This run uses the IHP SG13G2 PDK with a modified .lib file. The gates' delay, capacitance and power values were changed, so the results differ from those of the original IHP SG13G2. The other PDK files (.lef, .gds, wire RC) are unchanged.

### src/rtl/comparator_pkg.sv
`default_nettype none
// ============================================================================
//  Module   : comparator_pkg
//  Purpose  : Shared types for the serial wide-operand comparator. Holds the
//             accumulator FSM state encoding, the result record reported to
//             the consumer, and the running-decision record plus the helper
//             that folds one 2-bit slice verdict into it.
//  Ports    : none (package)
//  Revision : 1.0 - initial release
// ============================================================================
package comparator_pkg;

    typedef enum logic [1:0] {
        IDLE  = 2'd0,
        ACCUM = 2'd1,
        HOLD  = 2'd2
    } state_t;

    // Result presented to the consumer: A>B, A<B, A==B, malformed.
    typedef struct packed {
        logic g;
        logic l;
        logic eq;
        logic err;
    } result_t;

    // Running decision while slices stream in. 'fixed' marks that a
    // significant slice has already settled the outcome.
    typedef struct packed {
        logic fixed;
        logic g;
        logic l;
        logic err;
    } decision_t;

    localparam decision_t C_DEC_CLEAR = '0;

    // Fold one slice verdict into the running decision. Slices arrive MSB
    // first, so the first slice that differs decides the outcome. A slice
    // claiming both greater and less is contradictory: it is flagged and
    // otherwise ignored, so it cannot settle an undecided comparison.
    function automatic decision_t slice_fold(input decision_t d,
                                             input logic      sg,
                                             input logic      sl);
        decision_t r;
        r = d;
        if (sg && sl) begin
            r.err = 1'b1;
        end else if (!d.fixed && (sg || sl)) begin
            r.fixed = 1'b1;
            r.g     = sg;
            r.l     = sl;
        end
        return r;
    endfunction

endpackage
`default_nettype wire

### src/rtl/comparator_serial_accum.sv
`default_nettype none
// ============================================================================
//  Module   : comparator_serial_accum
//  Purpose  : Accumulates a stream of per-slice greater/less flags, most
//             significant slice first, into one wide-operand comparison
//             result with framing-error detection.
//  Ports    : clk        - clock, rising edge
//             rst_n      - synchronous active-low reset
//             in_valid   - slice beat present
//             in_ready   - beat accepted this cycle when in_valid is high
//             in_first   - beat is the MS slice (starts a transaction)
//             in_last    - beat is the LS slice (ends a transaction)
//             g, l       - slice verdict from the upstream 2-bit comparator
//             out_valid  - result present
//             out_ready  - consumer takes the result
//             out_g/out_l/out_eq - A>B / A<B / A==B
//             out_err    - transaction malformed
//  Revision : 1.0 - initial release
// ============================================================================
module comparator_serial_accum
    import comparator_pkg::*;
#(
    parameter int NSLICE = 8
) (
    input  logic clk,
    input  logic rst_n,
    input  logic in_valid,
    output logic in_ready,
    input  logic in_first,
    input  logic in_last,
    input  logic g,
    input  logic l,
    output logic out_valid,
    input  logic out_ready,
    output logic out_g,
    output logic out_l,
    output logic out_eq,
    output logic out_err
);

    localparam int                   C_CNT_W   = $clog2(NSLICE + 1);
    localparam logic [C_CNT_W-1:0]   C_CNT_MAX = C_CNT_W'(NSLICE);
    localparam logic [C_CNT_W-1:0]   C_CNT_ONE = C_CNT_W'(1);

    state_t               r_state;
    logic [C_CNT_W-1:0]   r_cnt;
    decision_t            r_dec;
    result_t              r_res;
    logic                 r_out_valid;

    logic                 w_accept;
    logic                 w_take;
    logic                 w_end;
    decision_t            w_base;
    decision_t            w_dec_next;
    logic [C_CNT_W-1:0]   w_cnt_next;
    result_t              w_res;

    // Ready is low in HOLD and while reset is asserted.
    assign in_ready   = rst_n && (r_state != HOLD);
    assign w_accept   = in_valid && in_ready;

    // A beat contributes only if it opens a transaction (from IDLE, or as
    // a restart from ACCUM) or continues an open one. An unframed beat in
    // IDLE is accepted but falls through here and is discarded.
    assign w_take     = w_accept && (in_first || (r_state == ACCUM));

    // A first-flagged beat always starts from a clean decision and count.
    assign w_base     = in_first ? C_DEC_CLEAR : r_dec;
    assign w_dec_next = slice_fold(w_base, g, l);
    assign w_cnt_next = in_first ? C_CNT_ONE : (r_cnt + C_CNT_ONE);

    // The transaction closes on in_last or on the final slice position,
    // whichever comes first.
    assign w_end      = in_last || (w_cnt_next == C_CNT_MAX);

    // Framing is good only when in_last lands exactly on the final slice.
    assign w_res.g    = w_dec_next.g;
    assign w_res.l    = w_dec_next.l;
    assign w_res.eq   = !w_dec_next.fixed;
    assign w_res.err  = w_dec_next.err || !in_last || (w_cnt_next != C_CNT_MAX);

    always_ff @(posedge clk) begin
        if (!rst_n) begin
            r_state     <= IDLE;
            r_cnt       <= '0;
            r_dec       <= C_DEC_CLEAR;
            r_res       <= '0;
            r_out_valid <= 1'b0;
        end else begin
            case (r_state)
                IDLE, ACCUM: begin
                    if (w_take) begin
                        r_cnt <= w_cnt_next;
                        r_dec <= w_dec_next;
                        if (w_end) begin
                            r_state     <= HOLD;
                            r_res       <= w_res;
                            r_out_valid <= 1'b1;
                        end else begin
                            r_state <= ACCUM;
                        end
                    end
                end
                HOLD: begin
                    // No beat is taken in the handshake cycle; the block
                    // re-opens for input on the following cycle.
                    if (r_out_valid && out_ready) begin
                        r_state     <= IDLE;
                        r_cnt       <= '0;
                        r_dec       <= C_DEC_CLEAR;
                        r_res       <= '0;
                        r_out_valid <= 1'b0;
                    end
                end
                default: begin
                    r_state     <= IDLE;
                    r_cnt       <= '0;
                    r_dec       <= C_DEC_CLEAR;
                    r_res       <= '0;
                    r_out_valid <= 1'b0;
                end
            endcase
        end
    end

    assign out_valid = r_out_valid;
    assign out_g     = r_res.g;
    assign out_l     = r_res.l;
    assign out_eq    = r_res.eq;
    assign out_err   = r_res.err;

endmodule
`default_nettype wire

### config.mk
export PLATFORM = ihp-sg13g2
export DESIGN_NAME = comparator_serial_accum
export DESIGN_NICKNAME = d
export VERILOG_FILES = /design/src/rtl/comparator_pkg.sv /design/src/rtl/comparator_serial_accum.sv
export SDC_FILE = /design/constraint.sdc
export NUM_CORES = 1
export LEC_CHECK = 0
export ABC_AREA = 1
export BUFFER_PORTS_ARGS = -buffer_cell sg13g2_buf_2
export CAP_MARGIN = 10
export CORE_AREA = 25 25 88 91
export DETAILED_ROUTE_END_ITERATION = 7
export DIE_AREA = 0 0 113 116
export GPL_ROUTABILITY_DRIVEN = 0
export HOLD_SLACK_MARGIN = 0.1
export LIB_FILES = /design/modified/sg13g2_stdcell_typ_1p20V_25C.lib
export SYNTH_ARGS = -nofsm -noshare
export SYNTH_HDL_FRONTEND = slang
export SYNTH_SLANG_ARGS = --single-unit
### constraint.sdc
create_clock -name clk -period 0.8 [get_ports clk]
set_clock_uncertainty 0.2 [all_clocks]
set_input_delay 0.16 -clock clk [delete_from_list [all_inputs] [get_ports clk]]
set_output_delay 0.16 -clock clk [all_outputs]
set_load 0.05 [all_outputs]
### ihp-sg13g2_excerpts/config.mk
# Excerpt of ihp-sg13g2/config.mk
# The design's config.mk overrides what is set with ?=.
export DONT_USE_CELLS += \
sg13g2_lgcp_1 \
sg13g2_sighold \
sg13g2_slgcp_1 \
sg13g2_dfrbp_2
export CORE_MARGIN ?= 17.5
export PLACE_DENSITY ?= 0.65
export MIN_ROUTING_LAYER    ?= Metal2
export MAX_ROUTING_LAYER    ?= Metal5
### ihp-sg13g2_excerpts/tech.lef
# Excerpt of ihp-sg13g2/lef/sg13g2_tech.lef
LAYER Metal2
  TYPE ROUTING ;
  DIRECTION VERTICAL ;
  PITCH 0.48 ;
  WIDTH 0.20 ;
END Metal2
LAYER Metal3
  TYPE ROUTING ;
  DIRECTION HORIZONTAL ;
  PITCH 0.42 ;
  WIDTH 0.20 ;
END Metal3
LAYER Metal4
  TYPE ROUTING ;
  DIRECTION VERTICAL ;
  PITCH 0.48 ;
  WIDTH 0.20 ;
END Metal4
LAYER Metal5
  TYPE ROUTING ;
  DIRECTION HORIZONTAL ;
  PITCH 0.42 ;
  WIDTH 0.20 ;
END Metal5
# Excerpt of ihp-sg13g2/lef/sg13g2_stdcell.lef
SITE CoreSite
  CLASS CORE ;
  SIZE 0.48 BY 3.78 ;
END CoreSite
### ihp-sg13g2_excerpts/setRC.tcl
# Excerpt of ihp-sg13g2/setRC.tcl
# kohm/um and pF/um, for estimates until the routed wires are extracted.
set_layer_rc -layer Metal2 -resistance 2.53519E-03 -capacitance 1.69121E-04
set_layer_rc -layer Metal3 -resistance 1.54329E-03 -capacitance 1.82832E-04
set_layer_rc -layer Metal4 -resistance 6.31424E-04 -capacitance 1.66454E-04
set_layer_rc -layer Metal5 -resistance 6.84051E-04 -capacitance 8.57431E-05
set_wire_rc -signal -resistance 2.07259E-03 -capacitance 1.73072E-04
set_wire_rc -clock -resistance 2.48603E-03 -capacitance 1.44812E-04
### ihp-sg13g2_excerpts/modified/cells.lib
/* Modified .lib (not the original IHP SG13G2 values) */
/* Excerpt of the modified library that the flow read. It holds, for a selection of cell families,
   the type with the most total area after synthesis (run 1). It also covers part of the worst setup
   path after synthesis (run 1). Some of that path's arcs have their delay table, with only the
   index points near the path's slews and loads. Of an arc's conditions, only those that set its
   delay on the path are kept. The other tables are samples, cut to their first index points.
   Everything else is left out. */
/* /design/modified/sg13g2_stdcell_typ_1p20V_25C.lib (modified) */
library (sg13g2_stdcell_typ_1p20V_25C) {
  delay_model : table_lookup;
  capacitive_load_unit (1,pf);
  leakage_power_unit : "1pW";
  time_unit : "1ns";
  voltage_unit : "1V";
  nom_voltage : 1.2;
  power_lut_template (POWER_7x7ds1) {
    variable_1 : input_transition_time;
    variable_2 : total_output_net_capacitance;
  }
  lu_table_template (TIMING_DELAY_7x7ds1) {
    variable_1 : input_net_transition;
    variable_2 : total_output_net_capacitance;
  }
  power_lut_template (passive_POWER_7x1ds1) {
    variable_1 : input_transition_time;
  }
  cell (sg13g2_a21oi_1) {
    area : 9.072;
    cell_leakage_power : 160.268;
    pin (Y) {
      direction : "output";
      function : "!((A1*A2)+B1)";
      timing () {
        related_pin : "B1";
        timing_sense : negative_unate;
        timing_type : combinational;
        when : "(A1 * !A2)";
        cell_rise (TIMING_DELAY_7x7ds1) {
          index_1 ("0.0186, 0.0966");
          index_2 ("0.001, 0.0234");
          values ( \
            "0.0318613, 0.128075", \
            "0.0514614, 0.153446" \
          );
        }
      }
      internal_power () {
        related_pin : "B1";
        rise_power (POWER_7x7ds1) {
          index_1 ("0.0186, 0.0966, 0.174");
          index_2 ("0.001, 0.0234");
          values ( \
            "0.00220478, 0.00264468", \
            "0.00214634, 0.00240001", \
            "0.00229774, 0.00232475" \
          );
        }
      }
    }
    pin (A1) {
      direction : "input";
      capacitance : 0.00283308;
    }
    pin (A2) {
      direction : "input";
      capacitance : 0.00286652;
    }
    pin (B1) {
      direction : "input";
      capacitance : 0.00270559;
    }
  }
  cell (sg13g2_and2_1) {
    area : 9.072;
    cell_leakage_power : 189.902;
    pin (X) {
      direction : "output";
      function : "(A*B)";
      timing () {
        related_pin : "A";
        timing_sense : positive_unate;
        timing_type : combinational;
        cell_rise (TIMING_DELAY_7x7ds1) {
          index_1 ("0.0186, 0.0966");
          index_2 ("0.001, 0.0234");
          values ( \
            "0.0444193, 0.0905049", \
            "0.0659864, 0.112724" \
          );
        }
      }
    }
    pin (A) {
      direction : "input";
      capacitance : 0.0022883;
    }
    pin (B) {
      direction : "input";
      capacitance : 0.00228251;
    }
  }
  cell (sg13g2_buf_16) {
    area : 45.36;
    cell_leakage_power : 1482.37;
    pin (X) {
      direction : "output";
      function : "A";
      timing () {
        related_pin : "A";
        timing_sense : positive_unate;
        timing_type : combinational;
        cell_rise (TIMING_DELAY_7x7ds1) {
          index_1 ("0.0186, 0.0966");
          index_2 ("0.001, 0.3744, 0.624");
          values ( \
            "0.0682829, 0.158529, 0.212284", \
            "0.114204, 0.205907, 0.259548" \
          );
        }
      }
    }
    pin (A) {
      direction : "input";
      capacitance : 0.0150039;
    }
  }
  cell (sg13g2_dfrbpq_1) {
    area : 48.9888;
    cell_leakage_power : 617.724;
    pin (Q) {
      direction : "output";
      function : "IQ";
      timing () {
        related_pin : "CLK";
        timing_sense : non_unate;
        timing_type : rising_edge;
        cell_rise (TIMING_DELAY_7x7ds1) {
          index_1 ("0.0186, 0.0966");
          index_2 ("0.0234, 0.039, 0.0648");
          values ( \
            "0.190538, 0.22779, 0.289598", \
            "0.223344, 0.260695, 0.322196" \
          );
        }
      }
    }
    pin (CLK) {
      direction : "input";
      capacitance : 0.00357289;
      internal_power () {
        rise_power (passive_POWER_7x1ds1) {
          index_1 ("0.0186, 0.0966");
          values ( \
            "0.012041, 0.0116199" \
          );
        }
      }
    }
    pin (D) {
      direction : "input";
      capacitance : 0.00183131;
    }
    pin (RESET_B) {
      direction : "input";
      capacitance : 0.00656179;
    }
    ff (IQ,IQN) {
      clear : "RESET_B'";
      clocked_on : "CLK";
      next_state : "D";
    }
  }
  cell (sg13g2_inv_1) {
    area : 5.4432;
    cell_leakage_power : 85.0543;
    pin (Y) {
      direction : "output";
      function : "!(A)";
      timing () {
        related_pin : "A";
        timing_sense : negative_unate;
        timing_type : combinational;
        cell_rise (TIMING_DELAY_7x7ds1) {
          index_1 ("0.0186, 0.0966, 0.174");
          index_2 ("0.001, 0.0234");
          values ( \
            "0.0224155, 0.0925376", \
            "0.0434184, 0.138843", \
            "0.0539106, 0.175523" \
          );
        }
      }
    }
    pin (A) {
      direction : "input";
      capacitance : 0.00306817;
    }
  }
  cell (sg13g2_nand2_1) {
    area : 7.2576;
    cell_leakage_power : 96.6823;
    pin (Y) {
      direction : "output";
      function : "!(A*B)";
      timing () {
        related_pin : "B";
        timing_sense : negative_unate;
        timing_type : combinational;
        cell_fall (TIMING_DELAY_7x7ds1) {
          index_1 ("0.0186, 0.0966");
          index_2 ("0.001, 0.0234");
          values ( \
            "0.0238414, 0.087159", \
            "0.0405922, 0.112241" \
          );
        }
      }
      internal_power () {
        related_pin : "B";
        rise_power (POWER_7x7ds1) {
          index_1 ("0.0186, 0.0966, 0.174");
          index_2 ("0.001, 0.0234");
          values ( \
            "0.00153452, 0.00165058", \
            "0.00141451, 0.0015435", \
            "0.00150603, 0.00149498" \
          );
        }
      }
    }
    pin (A) {
      direction : "input";
      capacitance : 0.00378057;
    }
    pin (B) {
      direction : "input";
      capacitance : 0.00390134;
    }
  }
  cell (sg13g2_nor2_2) {
    area : 10.8864;
    cell_leakage_power : 215.619;
    pin (Y) {
      direction : "output";
      function : "!(A+B)";
      timing () {
        related_pin : "A";
        timing_sense : negative_unate;
        timing_type : combinational;
        cell_rise (TIMING_DELAY_7x7ds1) {
          index_1 ("0.0186, 0.0966");
          index_2 ("0.001, 0.0234, 0.039");
          values ( \
            "0.0456977, 0.123195, 0.17581", \
            "0.0727646, 0.158802, 0.212339" \
          );
        }
      }
    }
    pin (A) {
      direction : "input";
      capacitance : 0.00615152;
    }
    pin (B) {
      direction : "input";
      capacitance : 0.00594058;
    }
  }
  cell (sg13g2_o21ai_1) {
    area : 9.072;
    cell_leakage_power : 182.362;
    pin (Y) {
      direction : "output";
      function : "!((A1+A2)*B1)";
      timing () {
        related_pin : "A1";
        timing_sense : negative_unate;
        timing_type : combinational;
        cell_rise (TIMING_DELAY_7x7ds1) {
          index_1 ("0.0186, 0.0966");
          index_2 ("0.001, 0.0234");
          values ( \
            "0.0588205, 0.196792", \
            "0.0839065, 0.225308" \
          );
        }
      }
    }
    pin (A1) {
      direction : "input";
      capacitance : 0.00337155;
    }
    pin (A2) {
      direction : "input";
      capacitance : 0.0033406;
    }
    pin (B1) {
      direction : "input";
      capacitance : 0.00320963;
    }
  }
  cell (sg13g2_tiehi) {
    area : 7.2576;
    cell_leakage_power : 87.0991;
    pin (L_HI) {
      direction : "output";
      function : "1";
    }
  }
}
(results with the modified .lib)
After elaboration in Yosys (flattened, before gate mapping)
Index checks and enable logic that the tools add are counted.

Input bits: 8. Word-level logic and storage cells: 59. Output and inout port bits: 6. Register bits: 15.

Mux-type cells: 21. Reductions and logical operators: 18. Add/subtract/negate cells: 1. Equal/unequal tests: 8.

Operators with widths (count): $mux W4 (7); $pmux W4 S2 (3); $ne A2 B2 Y1 const B (4); $logic_and A1 B1 Y1 (6); $mux W2 (3); $mux W3 (2); $logic_or A1 B1 Y1 (5); $add A4 B1 Y4 const B (1); $eq A4 B4 Y1 const B (1); $mux W1 (4); $ne A4 B4 Y1 const B (1); $pmux W2 S2 (1); $logic_not A1 Y1 (3); $reduce_and A3 Y1 (1); $eq A2 B1 Y1 const B (1); $eq A2 B2 Y1 const B (1); $logic_not A2 Y1 (1); $pmux W1 S2 (1); $reduce_and A2 Y1 (1); $reduce_or A2 Y1 (1).

Longest topological paths before layout
Gate-level depths: netlist (run 1).

Word-level depth: 9. Depth in mapped cells: 8. Depth with buffers taken out: 8.

Worst setup path before layout (run 1)
OpenSTA, ideal clock, no wires.

Kind: flip-flop to flip-flop. From: reg r_out_valid, in the netlist out_valid. To: reg r_res (netlist bit out_g). Data arrival time: 657 ps. Stages on the path, launching flop included: 7. Setup time: 104 ps. Required time: 496 ps. Slack: -161 ps. Clock period less this slack: 961 ps. Path through: dfrbpq_1 > a21oi_1 > inv_1 > nand2_2 > a21oi_1 > nand2_1 > a21oi_1.

Word-level cells in the longest chain between the ends: 3.

RTL lines: start, declared (RTL line comparator_serial_accum.sv:49) `logic r_out_valid;`; start signal, assigned (RTL line comparator_serial_accum.sv:89) `r_out_valid <= 1'b0;`; start signal, assigned (RTL line comparator_serial_accum.sv:99) `r_out_valid <= 1'b1;`; start signal, assigned (RTL line comparator_serial_accum.sv:113) `r_out_valid <= 1'b0;`; $logic_and A1 B1 Y1 (RTL line comparator_serial_accum.sv:108) `if (r_out_valid && out_ready) begin`; $ne A2 B2 Y1 (no source line); $reduce_and A3 Y1 (no source line); end signal, assigned (RTL line comparator_serial_accum.sv:98) `r_res <= w_res;`; end, declared (RTL line comparator_serial_accum.sv:48) `result_t r_res;`.

No other way between the ends. A chain may end at the register's enable or synchronous reset.

Worst setup path after layout (run 1)
From: reg r_state[0]. To: out in_ready.

Word-level cells in the longest chain between the ends: 2.

RTL lines: start, declared (RTL line comparator_serial_accum.sv:45) `state_t r_state;`; start signal, assigned (RTL line comparator_serial_accum.sv:85) `r_state <= IDLE;`; start signal, assigned (RTL line comparator_serial_accum.sv:97) `r_state <= HOLD;`; start signal, assigned (RTL line comparator_serial_accum.sv:101) `r_state <= ACCUM;`; $ne A2 B2 Y1 (RTL line comparator_serial_accum.sv:60) `assign in_ready = rst_n && (r_state != HOLD);`; $logic_and A1 B1 Y1 (RTL line comparator_serial_accum.sv:60); end, declared (RTL line comparator_serial_accum.sv:28) `output logic in_ready,`.

No other way between the ends.

Use of the excerpt's cells after synthesis (run 1)
Cells by type: dfrbpq_1 (count 15, area of all instances 734.8 sq um); nand2_1 (count 26, area of all instances 188.7 sq um); a21oi_1 (count 14, area of all instances 127.0 sq um); inv_1 (count 11, area of all instances 59.9 sq um); and2_1 (count 5, area of all instances 45.4 sq um); buf_16 (count 1, area of all instances 45.4 sq um); o21ai_1 (count 4, area of all instances 36.3 sq um); nor2_2 (count 3, area of all instances 32.7 sq um); tiehi (count 1, area of all instances 7.3 sq um); types not in the excerpt (8) (count 27, area of all instances 257.5 sq um); total (count 107, area of all instances 1534.9 sq um).

Worst setup path after synthesis (run 1), arc by arc
OpenSTA, ideal clock, no wires.

Kind: flip-flop to flip-flop. Clock arrival at the launching flip-flop: 0.0000 ns.

Arcs: dfrbpq_1 (pins CLK->Q, edge in and out rise->rise, input slew 0.0000 ns, load capacitance 0.0569 pF, cell delay 0.2628 ns); a21oi_1 (pins A1->Y, edge in and out rise->fall, input slew 0.2041 ns, load capacitance 0.0082 pF, cell delay 0.0967 ns); inv_1 (pins A->Y, edge in and out fall->rise, input slew 0.0700 ns, load capacitance 0.0110 pF, cell delay 0.0749 ns); nand2_2 (pins A->Y, edge in and out rise->fall, input slew 0.0663 ns, load capacitance 0.0253 pF, cell delay 0.0685 ns); a21oi_1 (pins B1->Y, edge in and out fall->rise, input slew 0.0621 ns, load capacitance 0.0081 pF, cell delay 0.0744 ns); nand2_1 (pins B->Y, edge in and out rise->fall, input slew 0.0713 ns, load capacitance 0.0029 pF, cell delay 0.0409 ns); a21oi_1 (pins A1->Y, edge in and out fall->rise, input slew 0.0261 ns, load capacitance 0.0018 pF, cell delay 0.0390 ns).

Data arrival time: 0.6573 ns. Required time: 0.4962 ns. Slack: -0.1610 ns.

(results with the modified .lib)
==> summary.md, run 1 <==
| Metric | Value |
|---|---|
| Filler Cell Count | 247 |
| Aggregate global routing overflow | 0 |
| Period utilization | 130% |
| Crit Reg-Reg Startpoint | r_state[0] |
| Max-slew violations | 0 |
| Actual slew at the worst max-slew pin | roughly 0.20 ns |
| Worst Hold End | out_l |
| Post-detail-place hpwl | 2.44 mm |
| Final Hold Viols | 1 |
| Row count | 17 |
| P_sw | between 300 and 400 uW |
| CP required | between 0.4 and 0.5 ns |
| Nets | 180 |
| TritonCTS clock tree | built |
| Max-fanout violation count | 0 |
| Syn-to-layout area delta | 41.7% |
| Metal2 Resource Use GR | 10.0% |
| Initial Utilization | 38.3% |
| Design area | 2180 um2 |
| Logic gate share of total power | 15.8% |
| Max-slew headroom | slightly above 90% |
| Gate Count Post-Synth | 107 |
| Root buffer selected by CTS | buf_2 |
| Die area | 13100 um2 |
| Reg2reg path depth | 7 |
| Seq cells post-synth | 15 |
| Number of global-route vias before repair | 871 |
| GRT Metal3 Usage | 5.52% |
| Hold path cells | 5 |
| CP startpoint kind | flip-flop |
| H-tree Lvls | 2 |
| Post-Syn Area | 1530 um2 |
| Worst VDD drop | 11.1 mV |
| Clock Power Share | 21.5% |
| Setup CP Type | flip-flop to output pin |
| CP endpoint kind | output pin |
| Sequential share of the synthesized area | a little under half |
| DR vias | 821 |
| Crit-path max FO | 2 |
| Hold_sp | in_last |
| Register area | 746 um2 |
| Clk sinks | 15 |
| Antenna-violating nets left | 0 |
| Die width | 113 um |
| Global-route wire length before repair | 5.26 mm |
| Vias/cell | around 4.8 |
| Post-route minimum period | 1.04 ns |
| Multi-input gate area | 699 um2 |
| Clk buf depth | 2 |
| Unrepaired setup endpoints after global routing | yes |
| Sw frac | 20.0% |
| Flop2flop setup slack | -0.20 ns |
| Sequential power share | 62.7% |
| CTS buffer count | 5 |
| Share of layout cells above drive strength 1 | 29.2% |
| First-pass DRT Iterations | 4 |
| Tapcell count | 0 |
| Skew-Pair Late Insertion Delay | 0.24 ns |
| Final WS setup | -0.241 ns |
| Int Pwr | roughly 1500 uW |
| Die Ht | roughly 120 um |
| Synthesized area per cell | approximately 14 um2 |
| Core outline area | ~4000 um2 |
| CTS clk-pin slew, worst paths | 0.06 ns |
| Unique masters post-synth | 17 |
| Worst min path class | input port to flip-flop |
| Violated checks | negative hold slack, negative setup slack |
| Initial antenna violation count | 0 |
| Top Usage Layer GRT | Metal2 |
| I/O Buffers | 13 |
| Final setup fails | 21 |
| Max_cap viols | 0 |
| DRT Wirelength | 3.17 mm |
| Metal4 usage | 0% |
| Power per cell area | 849 nW/um2 |
| Status | finished, violations left |
| CP arrival | 0.68 ns |
| DRC Markers | 0 |
| Syn. warnings | 1 |
| Pin count of the biggest net entering global routing | 9 |
| Initial DRC count | 54 |
| Worst hold slack | -0.00345 ns |
| Ant. Diodes | 0 |
| Drt wl/cell | ~19 um |
| Fmax | 960 MHz |
| P_leak | 0.178 uW |
| Crit Reg-Reg Endpoint | r_dec[0] |
| Io pins | 14 |
| Placed Area | ~1900 um2 |
| Total GRT Usage | between 3 and 4% |
## power groups by stage
stage / Sequential [uW] / Clock, uW / Combinational, uW
global route: 1160 / 443 / 322
detailed placement: 1180 / 0 / 228
floorplan: 1200 / 0 / 129
CTS: 1160 / 409 / 287
finish: 1160 / 396 / 292
global placement: 1180 / 0 / 224
## stage by stage
step / utilization, % / worst slack (ns) / instances / power, uW / TNS, ns
floorplan: - / -0.107 / 121 / 1330 / -0.949
global placement: 47.5 / -0.193 / 157 / 1400 / -2.67
detailed placement: 47.5 / -0.226 / 157 / 1400 / -2.94
CTS: 53.8 / -0.252 / 169 / 1850 / -3.38
global route: 54.3 / -0.324 / 171 / 1920 / -4.71
finish: 54.3 / -0.241 / 171 / 1850 / -3.20
## critical path, cell delays in order (launching register included)
cell,delay (ns)
dfrbpq_1,0.17
inv_2,0.03
buf_1,0.08
a21oi_2,0.05
buf_8,0.11
## cell usage after synthesis
master	instances	area, um2
nand2_1	26	189
nor2_1	4	29.0
and3_2	1	12.7
nor2_2	3	32.7
buf_16	1	45.4
a21oi_1	14	127
nand2b_1	1	9.07
nand3_1	10	90.7
tiehi	1	7.26
a21oi_2	1	14.5
nand2_2	5	54.4
inv_1	11	59.9
dfrbpq_1	15	735
and2_1	5	45.4
inv_2	2	14.5
a22oi_1	3	32.5
o21ai_1	4	36.3
## cell usage in the layout (no fill, tap or decap)
cell type	instances
buf_1	27
nand2_1	25
buf_2	16
tiehi	15
nand3_1	10
a21oi_1	10
dfrbpq_1	9
inv_1	8
nand2_2	6
dfrbpq_2	6
buf_8	6
inv_2	5
a21oi_2	5
and2_1	5
nor2_1	4
o21ai_1	4
nor2_2	3
a22oi_1	3
and3_2	1
nand2b_1	1
buf_4	1
buf_16	1
## how the worst max path moves through the flow
stage	startpoint	endpoint	slack [ns]	cells past startpoint
final	r_state[0]	in_ready	-0.24	4
after global routing	r_state[0]	in_ready	-0.32	4
after CTS	r_state[0]	in_ready	-0.25	4
after detailed placement	in_first	r_dec[0]	-0.23	7
after global placement	in_first	out_err	-0.19	8
after floorplan	rst_n	r_dec[0]	-0.11	6
## metal layers
metal	part of all wire [%]	up-vias	wire, um
Metal3	39	10	1240
Metal1	-	474	-
Metal2	59	337	1860
Metal5	0	-	0
Metal4	2.3	0	74
## logic make-up after synthesis
kind of cell           count (synthesis)  share of synthesized area (%)
AND/OR/NAND/NOR                       55                           30.1
AO/OA/AOI/OAI                         22                           13.7
flip-flops                            15                           47.9
buffers and inverters                 14                           7.80
other                                  1                          0.473
## sequential cells by signal, indices dropped and copies added, names as in the netlist
register / cells
out_eq: 1
r_state: 2
out_valid: 1
r_cnt: 4
out_err: 1
out_l: 1
out_g: 1
r_dec: 4
## area by class of cell
type / count / share of cell area (%)
Clock buffer: 6 / 2.75
Timing Repair Buffer: 45 / 22.2
Tie cell: 15 / 5.00
Sequential cell: 15 / 34.3
Multi-Input combinational cell: 77 / 32.1
Inverter: 13 / 3.67
## repair_timing
item | CTS | global route
resized for setup | 24 | 1
pin swaps | 5 | 5
setup endpoints to repair | 21 | 21
setup buffers | 6 | 2
endpoints found under the hold margin | 15 | 15
Power figures use the tool's default switching activity.
==> run 2, diff against run 1 <==
CORE_AREA = 24 24 87 90   (was 25 25 88 91)
DIE_AREA = 0 0 111 114   (was 0 0 113 116)
clock period = 1.3 ns   (was 0.8 ns; I/O delays follow)
(results with the modified .lib)
==> run 2 against run 1 <==
  * Final cell count fell by 7.6%
  * Die area down 3.5%
  * Core utilization up 0.33 points
  * Routed wire length shrank 4.5%
  * Global-route usage about the same
  * Worst hold slack gained 0.11 ns
  * Via count increased by 4.6%
  * Combinational power shrank 47%
  * Register-to-register slack better by 0.42 ns
  * First-iteration DRC count rose by 5.6%
  * Non-clock buffer count fell by 13
  * The flow now finishes without violations
==> summary.md, run 2 (synthesized netlist as in run 1, its figures left out) <==
| Metric | Value |
|---|---|
| Period utilization | a little over nine tenths |
| Post-CTS Resized | 0 (was 24) |
| Aggregate global routing overflow | 0 (unchanged) |
| Tapcell count | 0 (unchanged) |
| Core outline area | 3800 um2 (was 4010 um2) |
| Drt wl/cell | 19.1 um (was 18.5 um) |
| Antenna-violating nets left | 0 (unchanged) |
| Most frequent cells in the layout | nand2_1, dlygate4sd3_1, buf_2 (was buf_1, nand2_1, buf_2) |
| Root buffer selected by CTS | buf_2 (unchanged) |
| Nets | 167 (was 180) |
| Setup TNS Final | 0 ns (was -3.20 ns) |
| H-tree Lvls | 2 (unchanged) |
| Setup CP Type | input port to flip-flop (was flip-flop to output pin) |
| Die Ht | 114 um (was 116 um) |
| Clk buf depth | 2 (unchanged) |
| CP endpoint kind | flip-flop (was output pin) |
| Reg2reg path depth | 3 (was 7) |
| DRC Markers | 0 (unchanged) |
| Power per cell area | 532 nW/um2 (was 849 nW/um2) |
| Worst hold slack | 0.107 ns (was -0.00345 ns) |
| Final Hold Viols | 0 (was 1) |
| I/O Buffers | 13 (unchanged) |
| Initial Utilization | 40.4% (was 38.3%) |
| CP required | 1.23 ns (was 0.44 ns) |
| CTS clk-pin slew, worst paths | 0.07 ns (was 0.06 ns) |
| Placed Area | 1720 um2 (was 1910 um2) |
| Final setup fails | 0 (was 21) |
| Clk sinks | 15 (unchanged) |
| Ant. Diodes | 0 (unchanged) |
| Filler Cell Count | 217 (was 247) |
| Die area | 12700 um2 (was 13100 um2) |
| Top Registers | r_cnt: 4 flops, r_dec: 4 flops, r_state: 2 flops (unchanged) |
| Post-layout util | 54.6% (was 54.3%) |
| Actual slew at the worst max-slew pin | 0.215 ns (was 0.199 ns) |
| Row count | 16 (was 17) |
| CP startpoint kind | input port (was flip-flop) |
| DRT Wirelength | 3.02 mm (was 3.17 mm) |
| Crit-path max FO | 8 (was 2) |
| Worst VDD drop | 3.13 mV (was 11.1 mV) |
| TritonCTS clock tree | built (unchanged) |
| First-pass DRT Iterations | 4 (unchanged) |
| Number of global-route vias before repair | 845 (was 871) |
| Flop2flop setup slack | 0.22 ns (was -0.20 ns) |
| CP arrival | 1.20 ns (was 0.68 ns) |
| Hold path cells | 2 (was 5) |
| Design area | 2080 um2 (was 2180 um2) |
| DR vias | 859 (was 821) |
| Syn-to-layout area delta | 35.2% (was 41.7%) |
| Skew-Pair Late Insertion Delay | 0.23 ns (was 0.24 ns) |
| Max-slew violations | 0 (unchanged) |
| Initial antenna violation count | 0 (unchanged) |
| Max_cap viols | 0 (unchanged) |
| P_leak | 0.172 uW (was 0.178 uW) |
| Commonest non-fill, non-tap cell in the layout | nand2_1 (was buf_1) |
| Post-detail-place hpwl | 2.20 mm (was 2.44 mm) |
| Post-CTS Setup Inserts | 0 (was 6) |
| Total Power | 1100 uW (was 1850 uW) |
| Share of layout cells above drive strength 1 | 18.4% (was 29.2%) |
| Global-route wire length before repair | 5.17 mm (was 5.26 mm) |
| Worst min path class | flip-flop to flip-flop (was input port to flip-flop) |
| Die width | 111 um (was 113 um) |
| Pin count of the biggest net entering global routing | 9 (unchanged) |
| Vias/cell | 5.44 (was 4.80) |
| Max-slew headroom | 91.4% (was 92.1%) |
| CTS buffer count | 5 (unchanged) |
| Status | finished, final reports clean (was finished, violations left) |
| Fmax | 787 MHz |
| Initial DRC count | 57 (was 54) |
| Unrepaired setup endpoints after global routing | no (was yes) |
| Post-route minimum period | 1.27 ns |
| Io pins | 14 (unchanged) |
| Total GRT Usage | 3.80% (was 3.77%) |
| Max-fanout violation count | 0 (unchanged) |
==> run 2: critical path, cell delays in order <==
cell and delay [ns]:
dlygate4sd3_1 0.42, buf_2 0.09, a21oi_1 0.07, inv_1 0.08, nand2_2 0.09, a21oi_1 0.09
nand2_1 0.05, a21oi_1 0.06
==> run 2: area by class of cell <==
type | count | area (um2) | share of cell area [%]
tie cells | 15 | 109 | 5.24
multi-input cells | 77 | 673 | 32.4
flip-flops and latches | 15 | 735 | 35.4
repair buffers | 32 | 425 | 20.5
clock buffers | 6 | 59.9 | 2.88
inverters | 13 | 74.4 | 3.58
==> run 2: metal layers <==
layer   GRT usage, %  wire [um]  share of wire [%]  vias to the layer above
Metal1             -          -                  -                      445
Metal2          10.7       1680                 55                      381
Metal3          5.26       1170                 39                       33
Metal4             0        174                5.8                        0
Metal5             0          0                  0                        -
==> run 2: where the power goes <==
group | internal, uW | switching (uW)
logic | 64.2 | 89.3
clock network | 124 | 116
registers | 703 | 7.86
total | 891 | 213
==> run 2: final timing paths <==
path	start	to
worst max-delay path	out_ready	out_l
worst min-delay path	r_cnt[0]	r_cnt[1]
worst max register to register	r_cnt[0]	r_cnt[0]
worst min register to register	r_cnt[0]	r_cnt[1]
==> run 2: through the flow <==
stage,setup slack (ns),cells
floorplan,0.199,121
global placement,0.144,135
detailed placement,0.123,135
CTS,0.0517,160
global route,0.00320,158
finish,0.0295,158
==> run 2: repair_timing <==
action	CTS	global route
endpoints found under the hold margin	15	0
hold buffers	19	0
endpoints found under the setup margin	0	1
==> run 3, diff against run 2 <==
SETUP_SLACK_MARGIN = 0.2   (was default)
(results with the modified .lib)
==> run 3 against run 2 <==
  * Routed wire length increased by 1.6%
  * Critical endpoint is now in_ready
  * Final cell count unchanged
  * Clock-buffer cell count unchanged
  * Core utilization increased by 0.38 points
  * Global-route usage unchanged
  * Die area unchanged
  * Combinational power increased by 3%
  * Sequential power about the same
  * Largest power group unchanged
==> summary.md, run 3 (synthesized netlist as in run 1, its figures left out) <==
| Metric | Value |
|---|---|
| Pin count of the biggest net entering global routing | 9 (unchanged) |
| Initial antenna violation count | 0 (unchanged) |
| Delay-heaviest family, CP | flip-flops (was buffers and inverters) |
| Max-slew violations | 0 (unchanged) |
| Unrepaired setup endpoints after global routing | yes (was no) |
| CP startpoint kind | flip-flop (was input port) |
| Io pins | 14 (unchanged) |
| Die Ht | 114 um (unchanged) |
| Final setup fails | 0 (unchanged) |
| Crit Reg-Reg Startpoint | r_dec[3] (was r_cnt[0]) |
| CP required | 0.84 ns (was 1.23 ns) |
| Final Hold Viols | 0 (unchanged) |
| Aggregate global routing overflow | 0 (unchanged) |
| Worst VDD drop | 2.29 mV (was 3.13 mV) |
| Root buffer selected by CTS | buf_2 (unchanged) |
| Max-slew headroom | 91.3% (was 91.4%) |
| Status | finished, final reports clean (unchanged) |
| Number of global-route vias before repair | 912 (was 845) |
| Skew-Pair Late Insertion Delay | 0.23 ns (about the same) |
| CTS clk-pin slew, worst paths | 0.07 ns (about the same) |
| Hold path cells | 5 (was 2) |
| Nets | 167 (unchanged) |
| P_leak | 0.169 uW (was 0.172 uW) |
| Worst Hold End | out_g (was r_cnt[1]) |
| Drt wl/cell | 19.4 um (was 19.1 um) |
| Fmax | 930 MHz (was 787 MHz) |
| DRT Wirelength | 3.07 mm (was 3.02 mm) |
| Most frequent cells in the layout | nand2_1, buf_2, dlygate4sd3_1 (was nand2_1, dlygate4sd3_1, buf_2) |
| Die width | 111 um (unchanged) |
| Reg2reg path depth | 3 (unchanged) |
| Tapcell count | 0 (unchanged) |
| Flop2flop setup slack | 0.25 ns (was 0.22 ns) |
| Crit-path max FO | 4 (was 8) |
| Crit-path cells | inv_4 -> a21oi_2 -> buf_8 (was dlygate4sd3_1 -> buf_2 -> a21oi_1 -> inv_1 -> nand2_2 -> a21oi_1 -> nand2_1 -> a21oi_1) |
| First-pass DRT Iterations | 4 (unchanged) |
| Clk sinks | 15 (unchanged) |
| Crit Reg-Reg Endpoint | r_dec[3] (was r_cnt[0]) |
| Crit path largest cell delay | 0.18 ns (was 0.42 ns) |
| Initial DRC count | 54 (was 57) |
| CP arrival | 0.62 ns (was 1.20 ns) |
| Syn-to-layout area delta | 36.2% (was 35.2%) |
| H-tree Lvls | 2 (unchanged) |
| Post-detail-place hpwl | 2.23 mm (was 2.20 mm) |
| Initial Utilization | 40.4% (unchanged) |
| Max_cap viols | 0 (unchanged) |
| Share of layout cells above drive strength 1 | 20.9% (was 18.4%) |
| CP endpoint kind | output pin (was flip-flop) |
| Ant. Diodes | 0 (unchanged) |
| Die area | 12700 um2 (unchanged) |
| Setup TNS Final | 0 ns (unchanged) |
| TritonCTS clock tree | built (unchanged) |
| Total GRT Usage | 3.80% (unchanged) |
| Global-route wire length before repair | 5.27 mm (was 5.17 mm) |
| Actual slew at the worst max-slew pin | 0.217 ns (was 0.215 ns) |
| Max-fanout violation count | 0 (unchanged) |
| Post-layout util | 55.0% (was 54.6%) |
| Row count | 16 (unchanged) |
| WP buf/inv | 2 (was 3) |
| Power per cell area | 530 nW/um2 (was 532 nW/um2) |
| Vias/cell | 5.32 (was 5.44) |
| Post-CTS Setup Inserts | 0 (unchanged) |
| DR vias | 840 (was 859) |
| Setup CP Type | flip-flop to output pin (was input port to flip-flop) |
| Period utilization | 82.7% (was 97.7%) |
| I/O Buffers | 13 (unchanged) |
| Slowest cell on crit path | dfrbpq_1 (was dlygate4sd3_1) |
| Core outline area | 3800 um2 (unchanged) |
| Top Registers | r_cnt: 4 flops, r_dec: 4 flops, r_state: 2 flops (unchanged) |
| Clk buf depth | 2 (unchanged) |
| CTS buffer count | 5 (unchanged) |
| Hold buffer count at cts | 17 (was 19) |
| Post-route minimum period | 1.08 ns (was 1.27 ns) |
| Commonest non-fill, non-tap cell in the layout | nand2_1 (unchanged) |
| Antenna-violating nets left | 0 (unchanged) |
| Hold_sp | g (was r_cnt[0]) |
| Design area | 2090 um2 (was 2080 um2) |
| Placed Area | 1730 um2 (was 1720 um2) |
| Worst min path class | input port to flip-flop (was flip-flop to flip-flop) |
| DRC Markers | 0 (unchanged) |
[run 3: layout make-up]
cell class	count	area, um2
clock buffers	6	59.9
fillers	222	1710
inverters	13	78.0
multi-input cells	77	679
flip-flops and latches	15	737
tie cells	15	109
repair buffers	32	428
[run 3: power breakdown]
group / switching, uW / internal, uW
clock network: 114 / 124
registers: 8.91 / 704
logic: 90.3 / 67.2
[run 3: worst max path at each step]
stage / startpoint / end / slack [ns] / cells past startpoint
3_3_place_gp: in_first / r_dec[3] / 0.14 / 7
6_report: r_state[0] / in_ready / 0.22 / 3
3_5_place_dp: in_first / r_dec[3] / 0.11 / 7
2_1_floorplan: rst_n / r_dec[0] / 0.29 / 6
5_1_grt: r_state[0] / in_ready / 0.16 / 3
4_1_cts: r_state[0] / in_ready / 0.21 / 3
[run 3: worst register-to-register path: stages (launching register included)]
cell	delay [ns]
dfrbpq_1	0.17
dlygate4sd3_1	0.46
a22oi_1	0.08
nor2_2	0.05
[run 3: per-stage QoR]
stage / total power [uW] / instances / hold WS [ns] / setup WS, ns
6_report: 1110 / 158 / 0.0977 / 0.224
5_1_grt: 1150 / 158 / 0.0939 / 0.158
3_3_place_gp: 843 / 135 / 0.0259 / 0.144
4_1_cts: 1110 / 158 / 0.0963 / 0.206
2_1_floorplan: 814 / 121 / 0.0214 / 0.291
3_5_place_dp: 845 / 135 / 0.0349 / 0.108
[run 3: what timing repair did]
action / CTS / global route
endpoints found under the hold margin: 14 / 4
setup endpoints to repair: 1 / 3
resized for setup: 3 / 3
gates cloned: 0 / 0
[run 3: layer usage]
layer	global-route usage, %	routed length (um)	up-vias
Metal5	0	0	-
Metal3	5.57	1250	21
Metal4	0	124	0
Metal1	-	-	444
Metal2	10.3	1700	375
